===== config.mk =====
export PLATFORM = asap7
export DESIGN_NAME = text_write_ctrl
export DESIGN_NICKNAME = d
export VERILOG_FILES = /design/src/rtl/text_ctrl_pkg.sv /design/src/rtl/cell_sweep_counter.sv /design/src/rtl/text_write_ctrl.sv
export SDC_FILE = /design/constraint.sdc
export NUM_CORES = 1
export LEC_CHECK = 0
export ABC_AREA = 1
export ABC_CLOCK_PERIOD_IN_PS = 250
export BUFFER_PORTS_ARGS = -buffer_cell BUFx4_ASAP7_75t_R
export CELL_PAD_IN_SITES_DETAIL_PLACEMENT = 0
export CELL_PAD_IN_SITES_GLOBAL_PLACEMENT = 2
export CORE_UTILIZATION = 34
export CORNER = BC
export CTS_BUF_LIST = BUFx8_ASAP7_75t_R BUFx16f_ASAP7_75t_R
export CTS_CLUSTER_DIAMETER = 8
export DETAILED_ROUTE_END_ITERATION = 16
export PLACE_DENSITY = 0.84
export REMOVE_ABC_BUFFERS = 1
export SLEW_MARGIN = 20
export SYNTH_ARGS = -nofsm -noshare
export SYNTH_HDL_FRONTEND = slang
export SYNTH_SLANG_ARGS = --single-unit

===== constraint.sdc =====
# times in ps, capacitances in fF
create_clock -name clk -period 250 [get_ports clk]
set_clock_uncertainty 20 [all_clocks]
set_input_delay 12.5 -clock clk [delete_from_list [all_inputs] [get_ports clk]]
set_output_delay 12.5 -clock clk [all_outputs]
set_load 1 [all_outputs]

===== src/rtl/text_ctrl_pkg.sv =====
// Shared constants and enums for the text RAM write controller.
package text_ctrl_pkg;

    localparam logic [7:0] CHAR_CR    = 8'h0D;
    localparam logic [7:0] CHAR_LF    = 8'h0A;
    localparam logic [7:0] CHAR_BS    = 8'h08;
    localparam logic [7:0] CHAR_SPACE = 8'h20;
    localparam logic [7:0] PRINT_LO   = 8'h20;
    localparam logic [7:0] PRINT_HI   = 8'h7E;

    typedef enum logic {
        IDLE,
        CLEAR
    } state_e;

    typedef enum logic [1:0] {
        CLS_PRINT,
        CLS_NL,
        CLS_BS,
        CLS_IGN
    } byte_class_e;

    // Sort a received byte into the handful of classes the controller acts on.
    function automatic byte_class_e classify_byte(input logic [7:0] b);
        if (b >= PRINT_LO && b <= PRINT_HI) begin
            return CLS_PRINT;
        end else if (b == CHAR_CR || b == CHAR_LF) begin
            return CLS_NL;
        end else if (b == CHAR_BS) begin
            return CLS_BS;
        end else begin
            return CLS_IGN;
        end
    endfunction

endpackage


===== src/rtl/cell_sweep_counter.sv =====
// Row/column cell counter with row-major wrap. It is the cursor during
// normal text entry and the address generator during a screen clear.
module cell_sweep_counter #(
    parameter int COLS     = 32,
    parameter int ROWS     = 4,
    parameter int COL_W    = $clog2(COLS),
    parameter int ROW_W    = $clog2(ROWS),
    parameter int HOME_ROW = 1,
    parameter int HOME_COL = 0
) (
    input  logic             clk,
    input  logic             rst_ni,
    input  logic             step_i,
    input  logic             load_i,
    input  logic [ROW_W-1:0] load_row_i,
    input  logic [COL_W-1:0] load_col_i,
    output logic [ROW_W-1:0] row_o,
    output logic [COL_W-1:0] col_o,
    output logic             last_o
);

    localparam logic [ROW_W-1:0] ROW_LAST = ROW_W'(ROWS - 1);
    localparam logic [COL_W-1:0] COL_LAST = COL_W'(COLS - 1);

    logic [ROW_W-1:0] row_q, row_d;
    logic [COL_W-1:0] col_q, col_d;

    // Next position: an explicit load beats a step; a step wraps col then row.
    always_comb begin
        row_d = row_q;
        col_d = col_q;
        if (load_i) begin
            row_d = load_row_i;
            col_d = load_col_i;
        end else if (step_i) begin
            if (col_q == COL_LAST) begin
                col_d = '0;
                row_d = (row_q == ROW_LAST) ? '0 : row_q + ROW_W'(1);
            end else begin
                col_d = col_q + COL_W'(1);
            end
        end
    end

    // Position register; reset parks it at the home cell.
    always_ff @(posedge clk or negedge rst_ni) begin
        if (!rst_ni) begin
            row_q <= ROW_W'(HOME_ROW);
            col_q <= COL_W'(HOME_COL);
        end else begin
            row_q <= row_d;
            col_q <= col_d;
        end
    end

    assign row_o  = row_q;
    assign col_o  = col_q;
    assign last_o = (row_q == ROW_LAST) && (col_q == COL_LAST);

endmodule


===== src/rtl/text_write_ctrl.sv =====
// Text RAM write sequencer: turns UART bytes into cell writes, tracks the
// cursor, and runs the screen-clear sweep with a one-byte holding buffer.
module text_write_ctrl
    import text_ctrl_pkg::*;
#(
    parameter int COLS     = 32,
    parameter int ROWS     = 4,
    parameter int COL_W    = $clog2(COLS),
    parameter int ROW_W    = $clog2(ROWS),
    parameter int HOME_ROW = 1,
    parameter int HOME_COL = 0
) (
    input  logic             clk,
    input  logic             reset,
    input  logic             rx_valid,
    input  logic [7:0]       rx_data,
    input  logic             clear_req,
    output logic             ram_we,
    output logic [ROW_W-1:0] ram_row,
    output logic [COL_W-1:0] ram_col,
    output logic [7:0]       ram_wdata,
    output logic [ROW_W-1:0] cursor_row,
    output logic [COL_W-1:0] cursor_col,
    output logic             busy,
    output logic             overflow
);

    localparam logic [ROW_W-1:0] ROW_LAST = ROW_W'(ROWS - 1);

    state_e           state_q, state_d;
    logic             busy_q, busy_d;
    logic             done_q, done_d;
    logic             pend_vld_q, pend_vld_d;
    logic [7:0]       pend_data_q, pend_data_d;
    logic             overflow_q, overflow_d;
    logic             ram_we_q, ram_we_d;
    logic [ROW_W-1:0] ram_row_q, ram_row_d;
    logic [COL_W-1:0] ram_col_q, ram_col_d;
    logic [7:0]       ram_wdata_q, ram_wdata_d;

    logic             cnt_step;
    logic             cnt_load;
    logic [ROW_W-1:0] cnt_load_row;
    logic [COL_W-1:0] cnt_load_col;
    logic [ROW_W-1:0] cur_row;
    logic [COL_W-1:0] cur_col;
    logic             cur_last;

    logic             proc_vld;
    logic [7:0]       proc_byte;

    function automatic logic [ROW_W-1:0] next_row(input logic [ROW_W-1:0] r);
        return (r == ROW_LAST) ? '0 : r + ROW_W'(1);
    endfunction

    cell_sweep_counter #(
        .COLS     (COLS),
        .ROWS     (ROWS),
        .COL_W    (COL_W),
        .ROW_W    (ROW_W),
        .HOME_ROW (HOME_ROW),
        .HOME_COL (HOME_COL)
    ) u_cursor (
        .clk        (clk),
        .rst_ni     (reset),
        .step_i     (cnt_step),
        .load_i     (cnt_load),
        .load_row_i (cnt_load_row),
        .load_col_i (cnt_load_col),
        .row_o      (cur_row),
        .col_o      (cur_col),
        .last_o     (cur_last)
    );

    // Arbitrate the write port between byte handling and the clear sweep.
    always_comb begin
        state_d      = state_q;
        busy_d       = busy_q;
        done_d       = done_q;
        pend_vld_d   = pend_vld_q;
        pend_data_d  = pend_data_q;
        overflow_d   = overflow_q;
        ram_we_d     = 1'b0;
        ram_row_d    = ram_row_q;
        ram_col_d    = ram_col_q;
        ram_wdata_d  = ram_wdata_q;
        cnt_step     = 1'b0;
        cnt_load     = 1'b0;
        cnt_load_row = cur_row;
        cnt_load_col = cur_col;
        proc_vld     = 1'b0;
        proc_byte    = 8'h00;

        unique case (state_q)
            IDLE: begin
                if (clear_req) begin
                    // Cell (0,0) is written on entry so the sweep spans exactly
                    // the busy window; the counter resumes at (0,1).
                    state_d      = CLEAR;
                    busy_d       = 1'b1;
                    done_d       = 1'b0;
                    ram_we_d     = 1'b1;
                    ram_row_d    = '0;
                    ram_col_d    = '0;
                    ram_wdata_d  = CHAR_SPACE;
                    cnt_load     = 1'b1;
                    cnt_load_row = '0;
                    cnt_load_col = COL_W'(1);
                    if (rx_valid) begin
                        if (pend_vld_q) begin
                            overflow_d = 1'b1;
                        end else begin
                            pend_vld_d  = 1'b1;
                            pend_data_d = rx_data;
                        end
                    end
                end else begin
                    // The held byte is older, so it goes first; a live byte
                    // arriving now takes the slot it frees.
                    if (pend_vld_q) begin
                        proc_vld   = 1'b1;
                        proc_byte  = pend_data_q;
                        pend_vld_d = rx_valid;
                        if (rx_valid) begin
                            pend_data_d = rx_data;
                        end
                    end else if (rx_valid) begin
                        proc_vld  = 1'b1;
                        proc_byte = rx_data;
                    end

                    if (proc_vld) begin
                        unique case (classify_byte(proc_byte))
                            CLS_PRINT: begin
                                ram_we_d    = 1'b1;
                                ram_row_d   = cur_row;
                                ram_col_d   = cur_col;
                                ram_wdata_d = proc_byte;
                                cnt_step    = 1'b1;
                            end
                            CLS_NL: begin
                                cnt_load     = 1'b1;
                                cnt_load_row = next_row(cur_row);
                                cnt_load_col = '0;
                            end
                            CLS_BS: begin
                                if (cur_col != '0) begin
                                    ram_we_d     = 1'b1;
                                    ram_row_d    = cur_row;
                                    ram_col_d    = cur_col - COL_W'(1);
                                    ram_wdata_d  = CHAR_SPACE;
                                    cnt_load     = 1'b1;
                                    cnt_load_row = cur_row;
                                    cnt_load_col = cur_col - COL_W'(1);
                                end
                            end
                            default: ;
                        endcase
                    end
                end
            end

            CLEAR: begin
                if (rx_valid) begin
                    if (pend_vld_q) begin
                        overflow_d = 1'b1;
                    end else begin
                        pend_vld_d  = 1'b1;
                        pend_data_d = rx_data;
                    end
                end
                if (done_q) begin
                    // One idle beat after the last write so busy covers only the sweep.
                    state_d = IDLE;
                    busy_d  = 1'b0;
                    done_d  = 1'b0;
                end else begin
                    ram_we_d    = 1'b1;
                    ram_row_d   = cur_row;
                    ram_col_d   = cur_col;
                    ram_wdata_d = CHAR_SPACE;
                    if (cur_last) begin
                        cnt_load     = 1'b1;
                        cnt_load_row = ROW_W'(HOME_ROW);
                        cnt_load_col = COL_W'(HOME_COL);
                        done_d       = 1'b1;
                    end else begin
                        cnt_step = 1'b1;
                    end
                end
            end

            default: begin
                state_d = IDLE;
                busy_d  = 1'b0;
            end
        endcase
    end

    // Controller state and registered write-port outputs.
    always_ff @(posedge clk or negedge reset) begin
        if (!reset) begin
            state_q     <= IDLE;
            busy_q      <= 1'b0;
            done_q      <= 1'b0;
            pend_vld_q  <= 1'b0;
            pend_data_q <= 8'h00;
            overflow_q  <= 1'b0;
            ram_we_q    <= 1'b0;
            ram_row_q   <= '0;
            ram_col_q   <= '0;
            ram_wdata_q <= 8'h00;
        end else begin
            state_q     <= state_d;
            busy_q      <= busy_d;
            done_q      <= done_d;
            pend_vld_q  <= pend_vld_d;
            pend_data_q <= pend_data_d;
            overflow_q  <= overflow_d;
            ram_we_q    <= ram_we_d;
            ram_row_q   <= ram_row_d;
            ram_col_q   <= ram_col_d;
            ram_wdata_q <= ram_wdata_d;
        end
    end

    assign ram_we     = ram_we_q;
    assign ram_row    = ram_row_q;
    assign ram_col    = ram_col_q;
    assign ram_wdata  = ram_wdata_q;
    assign cursor_row = cur_row;
    assign cursor_col = cur_col;
    assign busy       = busy_q;
    assign overflow   = overflow_q;

endmodule


==> results.cfg, run 1 <==
[global_route]
top_usage_layer = M2
m4_usage_pct = 1.683
grt.overflow.total = 0
grt_pass1_wl_um = 1133
grt_max_degree = 37
m2_usage_pct = 13.65
grt_usage_pct = 5.878
use_m3_pct = 11.39
grt_pass1_vias = 2480

[yosys]
synth_fa_ha_area_share_pct = 0
synthXorXnorAreaFrac_pct = 3.774
syn_area_per_cell_sq_um = 0.1259
synth-seq-area-share_pct = 40.14
synth-seq-cells = 36
syn_area_sq_um = 34.00
yosys.area_share.simple_pct = 26.54
synth_cell_type_count = 26
synth_comb_area_leader = simple AND/OR/NAND/NOR gates
synth_compound_area_share_pct = 19.98
yosys_warnings = 1
synth_cells = 270

[floorplan]
dieArea_sq_um = 144.0
io_pins = 37
die_width_um = 12
core_sq_um = 96.58
initial_core_util_pct = 35.21
num_rows = 36
die_y_um = 12

[routing]
routed_via_density = 5.413
ant_nets = 0
dr.pass1.iters = 3
drc = 0
drt-total-wl_um = 669
drt_iter0_markers = 40
post_drt_wl_per_cell_um = 1.408
dr_total_vias = 2571

[run]
drv_cap = 0

[setup_path]
crit_fanout = 9
reg2reg_depth = 13
ff2ff_setup_slack_ps = -18
r2r-end = u_cursor.col_o[1]
critPathLaunchType = flip-flop
worstReg2RegStart = pend_vld_q
endpoint_kind = flip-flop
required_ps = 252
critPathArrivalTime_ps = 271
path_class = flip-flop to flip-flop

[sta]
period_needed_ps = 268.4
hold_viol = 0
fin_hold_ws_ps = 2.054
setup_violations = 22
relSlewSlack_pct = 62.24
fmaxAchievable_mhz = 3725
fin_crit_sh_pct = 107.4
rsz0062_at_grt = true
layout_setup_ws_ps = -18.42
drv_slew = 0
worstMarginPinSlew_ps = 120.8
fin_tns_setup_ps = -259.4

[layout]
stdcell_count = 475
diodes = 0
areaGrowthSynthToFinish_pct = 40.99
drive_above_1_share_pct = 35.98
nets = 415

[hold_path]
min-delay-start = rx_data[3]
hold-path-cell-count = 4
whs_endpoint = pend_data_q[3]
holdCritPathClass = primary input to flip-flop

[clock_tree]
cts_max_path_buffers = 2
clockRootBuffer = BUFx8
numCtsBuffers = 5
clk_latency_ps = 36
cts.sinks = 36
htreeDepth = 2
cts_tree = built
clk_pin_slew_ps = 11

[outcome]
violations = negative setup slack
status = complete, but fails checks

[placed_design]
io_buffers = 36
place_congestion = 0.5431
placed_cells = 442
hpwl_um = 526.6
place_ws_ps = -18.81

[power_and_ir_drop]
power_density_mw_per_mm2 = 9426
p_leak_nw = 32.67
peakVddDrop_mv = 3.049
## final cells by class
cell class	count	area [sq um]
Fill cell	548	48.64
Multi-Input combinational cell	169	17.45
Sequential cell	36	13.65
Timing Repair Buffer	98	9.244
Inverter	57	2.697
Tap cell	72	2.100
Tie cell	36	1.575
Clock buffer	7	1.225
## flip-flops by register name (all words and copies together), names as in the netlist
name / cells
busy: 1
done_q: 1
overflow: 1
pend_data_q: 8
pend_vld_q: 1
ram_col: 5
ram_row: 2
ram_wdata: 8
ram_we: 1
state_q: 1
u_cursor.col_o: 5
u_cursor.row_o: 2
## cells by family (layout without fill, tap and decap cells)
| kind of cell | after synthesis | after routing |
|---|---|---|
| AO/OA/AOI/OAI | 64 | 64 |
| flip-flops | 36 | 36 |
| other | 1 | 36 |
| AND/OR/NAND/NOR | 97 | 97 |
| XOR/XNOR | 8 | 8 |
| buffers and inverters | 64 | 162 |
## power breakdown
part | internal, W | switching (W) | leakage [nW]
clock network | 0.000126 | 0.0000754 | 1.07
registers | 0.000163 | 0.00000172 | 4.17
logic | 0.0000390 | 0.0000467 | 27.4
## critical path, cell delays in order, from the launching register on
cell and delay (ps):
DFFASRHQNx1 45, BUFx6f 20, INVx8 10, NOR2x1 11, AOI21x1 13, NOR2x1 13
NAND2x2 14, NOR2x2 13, AOI21x1 13, NAND2x1 8, AOI21x1 27, INVx3 16
NAND2x1 10, OA21x2 16
## through the flow
stage	power [W]	utilization, %	area [sq um]
3_5_place_dp	0.0002384	45.76	44.19
4_1_cts	0.0004496	49.03	47.36
3_3_place_gp	0.0002383	45.76	44.19
5_1_grt	0.0004638	49.64	47.94
6_report	0.0004519	49.64	47.94
2_1_floorplan	0.0002132	-	34.92
## cell usage after synthesis
| master | instances | area [sq um] |
|---|---|---|
| AND2x2 | 7 | 0.6124 |
| AND3x1 | 12 | 1.050 |
| AO21x1 | 25 | 2.187 |
| AO221x1 | 1 | 0.1458 |
| AOI211x1 | 1 | 0.1750 |
| AOI21x1 | 7 | 0.8165 |
| AOI22x1 | 2 | 0.2916 |
| BUFx2 | 4 | 0.2916 |
| BUFx3 | 2 | 0.1750 |
| BUFx6f | 1 | 0.1458 |
| DFFASRHQNx1 | 36 | 13.65 |
| INVx1 | 53 | 2.318 |
| INVx2 | 2 | 0.1166 |
| INVx3 | 1 | 0.07290 |
| INVx4 | 1 | 0.08748 |
| NAND2x1 | 31 | 2.712 |
| NAND2x2 | 3 | 0.4374 |
| NAND3x1 | 2 | 0.3208 |
| NOR2x1 | 35 | 3.062 |
| NOR2x2 | 3 | 0.4374 |
| OA21x2 | 6 | 0.6124 |
| OAI21x1 | 22 | 2.566 |
| OR2x2 | 1 | 0.08748 |
| OR4x1 | 3 | 0.3062 |
| TIEHIx1 | 1 | 0.04374 |
| XOR2x2 | 8 | 1.283 |
## cell usage in the layout (no fill, tap or decap), drive strengths merged
| cell type | netlist | routed |
|---|---|---|
| BUF | 7 | 105 |
| INV | 57 | 57 |
| NOR2 | 38 | 38 |
| DFFASRHQN | 36 | 36 |
| TIEHI | 1 | 36 |
| NAND2 | 34 | 34 |
| AO21 | 25 | 25 |
| OAI21 | 22 | 22 |
| AND3 | 12 | 12 |
| XOR2 | 8 | 8 |
| AND2 | 7 | 7 |
| AOI21 | 7 | 7 |
| OA21 | 6 | 6 |
| OR4 | 3 | 3 |
| AOI22 | 2 | 2 |
| NAND3 | 2 | 2 |
| OR2 | 1 | 1 |
| AO221 | 1 | 1 |
| AOI211 | 1 | 1 |
## worst max-delay path by stage
| stage | startpoint | to | slack [ps] | cells past startpoint |
|---|---|---|---|---|
| floorplan | pend_vld_q | ram_col[1] | -56 | 10 |
| global placement | pend_vld_q | u_cursor.col_o[1] | -16 | 13 |
| detailed placement | pend_vld_q | u_cursor.col_o[1] | -19 | 13 |
| CTS | pend_vld_q | u_cursor.col_o[1] | -17 | 13 |
| global route | pend_vld_q | u_cursor.col_o[1] | -27 | 13 |
| finish | pend_vld_q | u_cursor.col_o[1] | -18 | 13 |
## layer usage
| metal | part of all wire, % | wire length (um) |
|---|---|---|
| M7 | 0 | 0 |
| M2 | 42 | 281 |
| M3 | 47 | 315 |
| M4 | 6.7 | 45 |
| M5 | 3.9 | 26 |
| M6 | 0 | 0 |
## what timing repair did
item / in CTS / in global routing
endpoints found under the setup margin: 21 / 22
gates resized for setup: 6 / 6
setup buffers: 8 / 4
hold buffers: 14 / 0
hold endpoints to repair: 48 / 0
pin swaps: 13 / 18
No activity file was read; power rests on OpenSTA's default activity.
==> run 2: changes to the inputs <==
--- a/config.mk
+++ b/config.mk
@@ -16,6 +16,7 @@
 export CTS_CLUSTER_DIAMETER = 8
 export DETAILED_ROUTE_END_ITERATION = 16
 export PLACE_DENSITY = 0.84
+export RECOVER_POWER = 100
 export REMOVE_ABC_BUFFERS = 1
 export SLEW_MARGIN = 20
 export SYNTH_ARGS = -nofsm -noshare
==> results.cfg, run 2 (synthesized netlist as in run 1, its figures left out) <==
[clock_tree]
htreeDepth = 2
clk_latency_ps = 36
cts_tree = built
cts.sinks = 36
cts_max_path_buffers = 2
clockRootBuffer = BUFx8
numCtsBuffers = 5
clk_pin_slew_ps = 11

[layout]
drive_above_1_share_pct = 35.98
final_cell_mix = INVx1, BUFx3, DFFASRHQNx1, TIEHIx1, BUFx4
nFillCells = 550
areaGrowthSynthToFinish_pct = 40.69
nets = 415
multiInputGateArea_sq_um = 17.45
diodes = 0
final_common_cell = INVx1
design_area_sq_um = 47.84
ff_latch_area_sq_um = 13.65

[floorplan]
dieArea_sq_um = 144.0
initial_core_util_pct = 35.21
core_sq_um = 96.58
io_pins = 37
num_rows = 36
die_width_um = 12
die_y_um = 12

[run]
drv_cap = 0

[setup_path]
critPathArrivalTime_ps = 271
required_ps = 252
path_class = flip-flop to flip-flop
crit_fanout = 9
endpoint_kind = flip-flop
critPathLaunchType = flip-flop

[global_route]
grt_max_degree = 37
grt_pass1_wl_um = 1133
use_m3_pct = 11.39
m2_usage_pct = 13.65
m4_usage_pct = 1.683
grt.overflow.total = 0
grt_pass1_vias = 2480
grt_usage_pct = 5.878
top_usage_layer = M2

[sta]
worstMarginPinSlew_ps = 119.0
layout_setup_ws_ps = -18.71
drv_slew = 0
relSlewSlack_pct = 62.82
fin_crit_sh_pct = 107.5
rsz0062_at_grt = true
period_needed_ps = 268.7
hold_viol = 0
setup_violations = 22
fmaxAchievable_mhz = 3721
fin_tns_setup_ps = -260.4

[placed_design]
post_dp_cell_area_sq_um = 44.19
io_buffers = 36
place_congestion = 0.5431
hpwl_um = 526.6

[power_and_ir_drop]
switching_share_pct = 27.41
seqPwrFrac_pct = 36.4
p_leak_nw = 32.44
peakVddDrop_mv = 3.050
p_comb_share_pct = 19.0
intPower_w = 0.0003280
p_switching_w = 0.0001239
p_clk_share_pct = 44.6
power_density_mw_per_mm2 = 9446

[routing]
post_drt_wl_per_cell_um = 1.408
dr_total_vias = 2572
ant_nets = 0
drt_iter0_markers = 49
drc = 0
dr.pass1.iters = 3
routed_via_density = 5.415
drt-total-wl_um = 669

[hold_path]
holdCritPathClass = primary input to flip-flop

[outcome]
status = complete, but fails checks
violations = negative setup slack
run 2: layout make-up:
cell class	instances	share of cell area, %
Multi-Input combinational cell	169	36.48
Sequential cell	36	28.53
Timing Repair Buffer	98	19.11
Inverter	57	5.639
Tap cell	72	4.389
Tie cell	36	3.292
Clock buffer	7	2.560
run 2: repair_timing:
item | CTS | global route
endpoints found under the hold margin | 48 | 0
hold buffers | 14 | 0
pin swaps | 13 | 18
setup buffers | 8 | 4
gates resized for setup | 6 | 6
setup endpoints to repair | 21 | 22
run 2: through the flow:
step | hold slack [ps] | util (%) | cells | setup WS, ps | total power (W)
finish | 2.048 | 49.53 | 475 | -18.71 | 0.0004519
floorplan | -33.29 | - | 298 | -56.33 | 0.0002132
detailed placement | 7.359 | 45.76 | 442 | -18.81 | 0.0002384
CTS | 1.582 | 49.03 | 471 | -16.73 | 0.0004496
global placement | 6.318 | 45.76 | 442 | -16.26 | 0.0002383
global route | 1.969 | 49.53 | 475 | -26.81 | 0.0004638
run 2: final timing paths:
kind	from	end	slack, ps	depth (start not counted)
min in group asynchronous	reset	u_cursor.col_o[3]	4	3
max reg2reg	pend_vld_q	u_cursor.col_o[1]	-19	13
min reg2reg	busy	busy	19	1
max	pend_vld_q	u_cursor.col_o[1]	-19	13
min	rx_data[3]	pend_data_q[3]	2	4
max in group asynchronous	reset	u_cursor.row_o[0]	157	3
run 2: metal layers:
metal / part of all wire [%] / routed length (um)
M2: 42 / 280
M3: 47 / 316
M4: 6.7 / 45
M5: 3.9 / 26
M6: 0 / 0
M7: 0 / 0
run 2: power groups by stage:
stage	Clock [W]	Sequential, W	Combinational, W
2_1_floorplan	0	0.000168	0.0000455
3_3_place_gp	0	0.000168	0.0000704
3_5_place_dp	0	0.000168	0.0000704
4_1_cts	0.000204	0.000165	0.0000809
5_1_grt	0.000209	0.000165	0.0000903
6_report	0.000202	0.000165	0.0000857
run 2: worst max-delay path, stage by stage (launching register included):
cell,delay [ps]
DFFASRHQNx1,45
BUFx6f,20
INVx8,10
NOR2x1,11
AOI21x1,13
NOR2x1,13
NAND2x2,14
NOR2x2,13
AOI21x1,13
NAND2x1,8
AOI21x1,27
INVx3,17
NAND2x1,10
OA21x2,16
==> run 3: changes to the inputs <==
--- a/config.mk
+++ b/config.mk
@@ -10,6 +10,7 @@
 export BUFFER_PORTS_ARGS = -buffer_cell BUFx4_ASAP7_75t_R
 export CELL_PAD_IN_SITES_DETAIL_PLACEMENT = 0
 export CELL_PAD_IN_SITES_GLOBAL_PLACEMENT = 2
+export CORE_MARGIN = 1.5
 export CORE_UTILIZATION = 34
 export CORNER = BC
 export CTS_BUF_LIST = BUFx8_ASAP7_75t_R BUFx16f_ASAP7_75t_R
@@ -17,7 +18,6 @@
 export DETAILED_ROUTE_END_ITERATION = 16
 export PLACE_DENSITY = 0.84
 export RECOVER_POWER = 100
-export REMOVE_ABC_BUFFERS = 1
 export SLEW_MARGIN = 20
 export SYNTH_ARGS = -nofsm -noshare
 export SYNTH_HDL_FRONTEND = slang
==> results.cfg, run 3 (synthesized netlist as in run 1, its figures left out) <==
[routing]
ant_nets = 0
m2_length_um = 300
routed_via_density = 5.391
dr_total_vias = 2566
drt_iter0_markers = 34
drt-total-wl_um = 688
route.m4.wl_um = 45
drc = 0
post_drt_wl_per_cell_um = 1.445
m3WireLength_um = 316
dr.pass1.iters = 3

[placed_design]
post_dp_cell_area_sq_um = 44.43
io_buffers = 36
hpwl_um = 555.6
placed_cells = 445
place_congestion = 0.5235

[setup_path]
ff2ff_setup_slack_ps = -17
reg2reg_depth = 12
slowest_stage = DFFASRHQNx1
worstPathCellList = BUFx6f -> NAND2x2 -> OAI21x1 -> NOR2x2 -> NAND2x2 -> NOR2x2 -> AOI21x1 -> NAND2x1 -> AOI21x1 -> INVx3 -> NAND2x1 -> OA21x2
required_ps = 253
critPathArrivalTime_ps = 270
endpoint_kind = flip-flop
path_class = flip-flop to flip-flop
r2r-end = u_cursor.col_o[1]
cpPeakStageDelay_ps = 45
worstSetupStartpoint = pend_vld_q
crit_fanout = 6
critPathLaunchType = flip-flop
worstReg2RegStart = pend_vld_q

[floorplan]
die_width_um = 13
num_rows = 36
io_pins = 37
initial_core_util_pct = 35.21
core_sq_um = 96.58
die_y_um = 13
dieArea_sq_um = 169.0

[hold_path]
holdCritPathClass = primary input to flip-flop
hold-path-cell-count = 4
whs_endpoint = pend_data_q[3]
min-delay-start = rx_data[3]

[clock_tree]
cts.sinks = 36
htreeDepth = 2
numCtsBuffers = 5
clockRootBuffer = BUFx8
cts_tree = built
cts_max_path_buffers = 2
clk_pin_slew_ps = 11
clk_latency_ps = 36

[global_route]
m2_usage_pct = 12.57
grt.overflow.total = 0
use_m3_pct = 9.726
top_usage_layer = M2
grt_pass1_wl_um = 1142
grt_pass1_vias = 2443
grt_usage_pct = 5.274
m4_usage_pct = 1.787
grt_max_degree = 37

[sta]
hold_viol = 0
setup_violations = 22
fmaxAchievable_mhz = 3741
layout_setup_ws_ps = -17.33
rsz0062_at_grt = true
worstMarginPinSlew_ps = 118.3
period_needed_ps = 267.3
drv_slew = 0
fin_crit_sh_pct = 106.9
fin_hold_ws_ps = 1.543
relSlewSlack_pct = 63.02

[layout]
drive_above_1_share_pct = 35.40
nets = 416
final_common_cell = INVx1
areaGrowthSynthToFinish_pct = 39.49
nFillCells = 571
design_area_sq_um = 47.43
diodes = 0
stdcell_count = 476
final_cell_mix = INVx1, BUFx3, DFFASRHQNx1, TIEHIx1, BUFx4

[outcome]
violations = negative setup slack
status = complete, but fails checks

[run]
drv_cap = 0

[power_and_ir_drop]
p_leak_nw = 31.67
peakVddDrop_mv = 2.734
power_density_mw_per_mm2 = 8784
run 3: changes by cell type in the layout (fill, tap and decap cells not counted), sizes merged:
cell | before | now
BUF | 105 | 104
INV | 57 | 59
run 3: worst max path at each step:
stage / end / cells after the start
floorplan: u_cursor.col_o[1] / 10
global placement: u_cursor.col_o[4] / 13
detailed placement: u_cursor.col_o[2] / 12
CTS: u_cursor.col_o[2] / 12
global route: ram_col[4] / 14
finish: u_cursor.col_o[1] / 12
run 3: repair_timing:
item,4_1_cts,5_1_grt
endpoints found under the setup margin,22,23
hold buffers,14,0
gates cloned,1,0
resized for setup,4,3
pin swaps,7,12
setup buffers,5,4
hold endpoints to repair,48,0
run 3: critical path, delay by kind of cell (launching register included):
kind,cells,cell delay [ps]
AO/OA/AOI/OAI,4,76
buffers and inverters,2,36
flip-flops,1,45
AND/OR/NAND/NOR,6,73
run 3: report_power, final:
| part | total, W | leakage, nW | internal (W) | switching [W] |
|---|---|---|---|---|
| Combinational | 0.0000852 | 26.7 | 0.0000393 | 0.0000459 |
| Clock | 0.000167 | 0.810 | 0.0000927 | 0.0000741 |
| Sequential | 0.000165 | 4.17 | 0.000163 | 0.00000173 |
| Total | 0.000417 | 31.7 | 0.000295 | 0.000122 |
run 3: per-stage QoR:
step | setup WS [ps] | TNS, ps | power [W] | util, %
floorplan | -24.24 | -181.1 | 0.0002136 | -
global placement | -13.18 | -167.8 | 0.0002403 | 46.00
finish | -17.33 | -295.0 | 0.0004166 | 49.11
global route | -27.11 | -525.6 | 0.0004308 | 49.11
detailed placement | -17.40 | -237.3 | 0.0002407 | 46.00
CTS | -18.45 | -299.6 | 0.0004171 | 48.72
run 3: per-layer routing:
layer | vias to the layer above | part of all wire (%)
M5 | 0 | 3.6
M4 | 27 | 6.5
M7 | - | 0
M2 | 1375 | 44
M3 | 100 | 46
M6 | 0 | 0
M1 | 1064 | -
run 3: area by class of cell:
cell class | instances | area [sq um] | share of cell area (%)
clock inverters | 2 | 0.1021 | 0.2152
well taps | 72 | 2.100 | 4.427
multi-input cells | 169 | 17.28 | 36.43
clock buffers | 5 | 0.8748 | 1.844
flip-flops and latches | 36 | 13.65 | 28.77
inverters | 57 | 2.697 | 5.687
repair buffers | 99 | 9.156 | 19.31
tie cells | 36 | 1.575 | 3.320
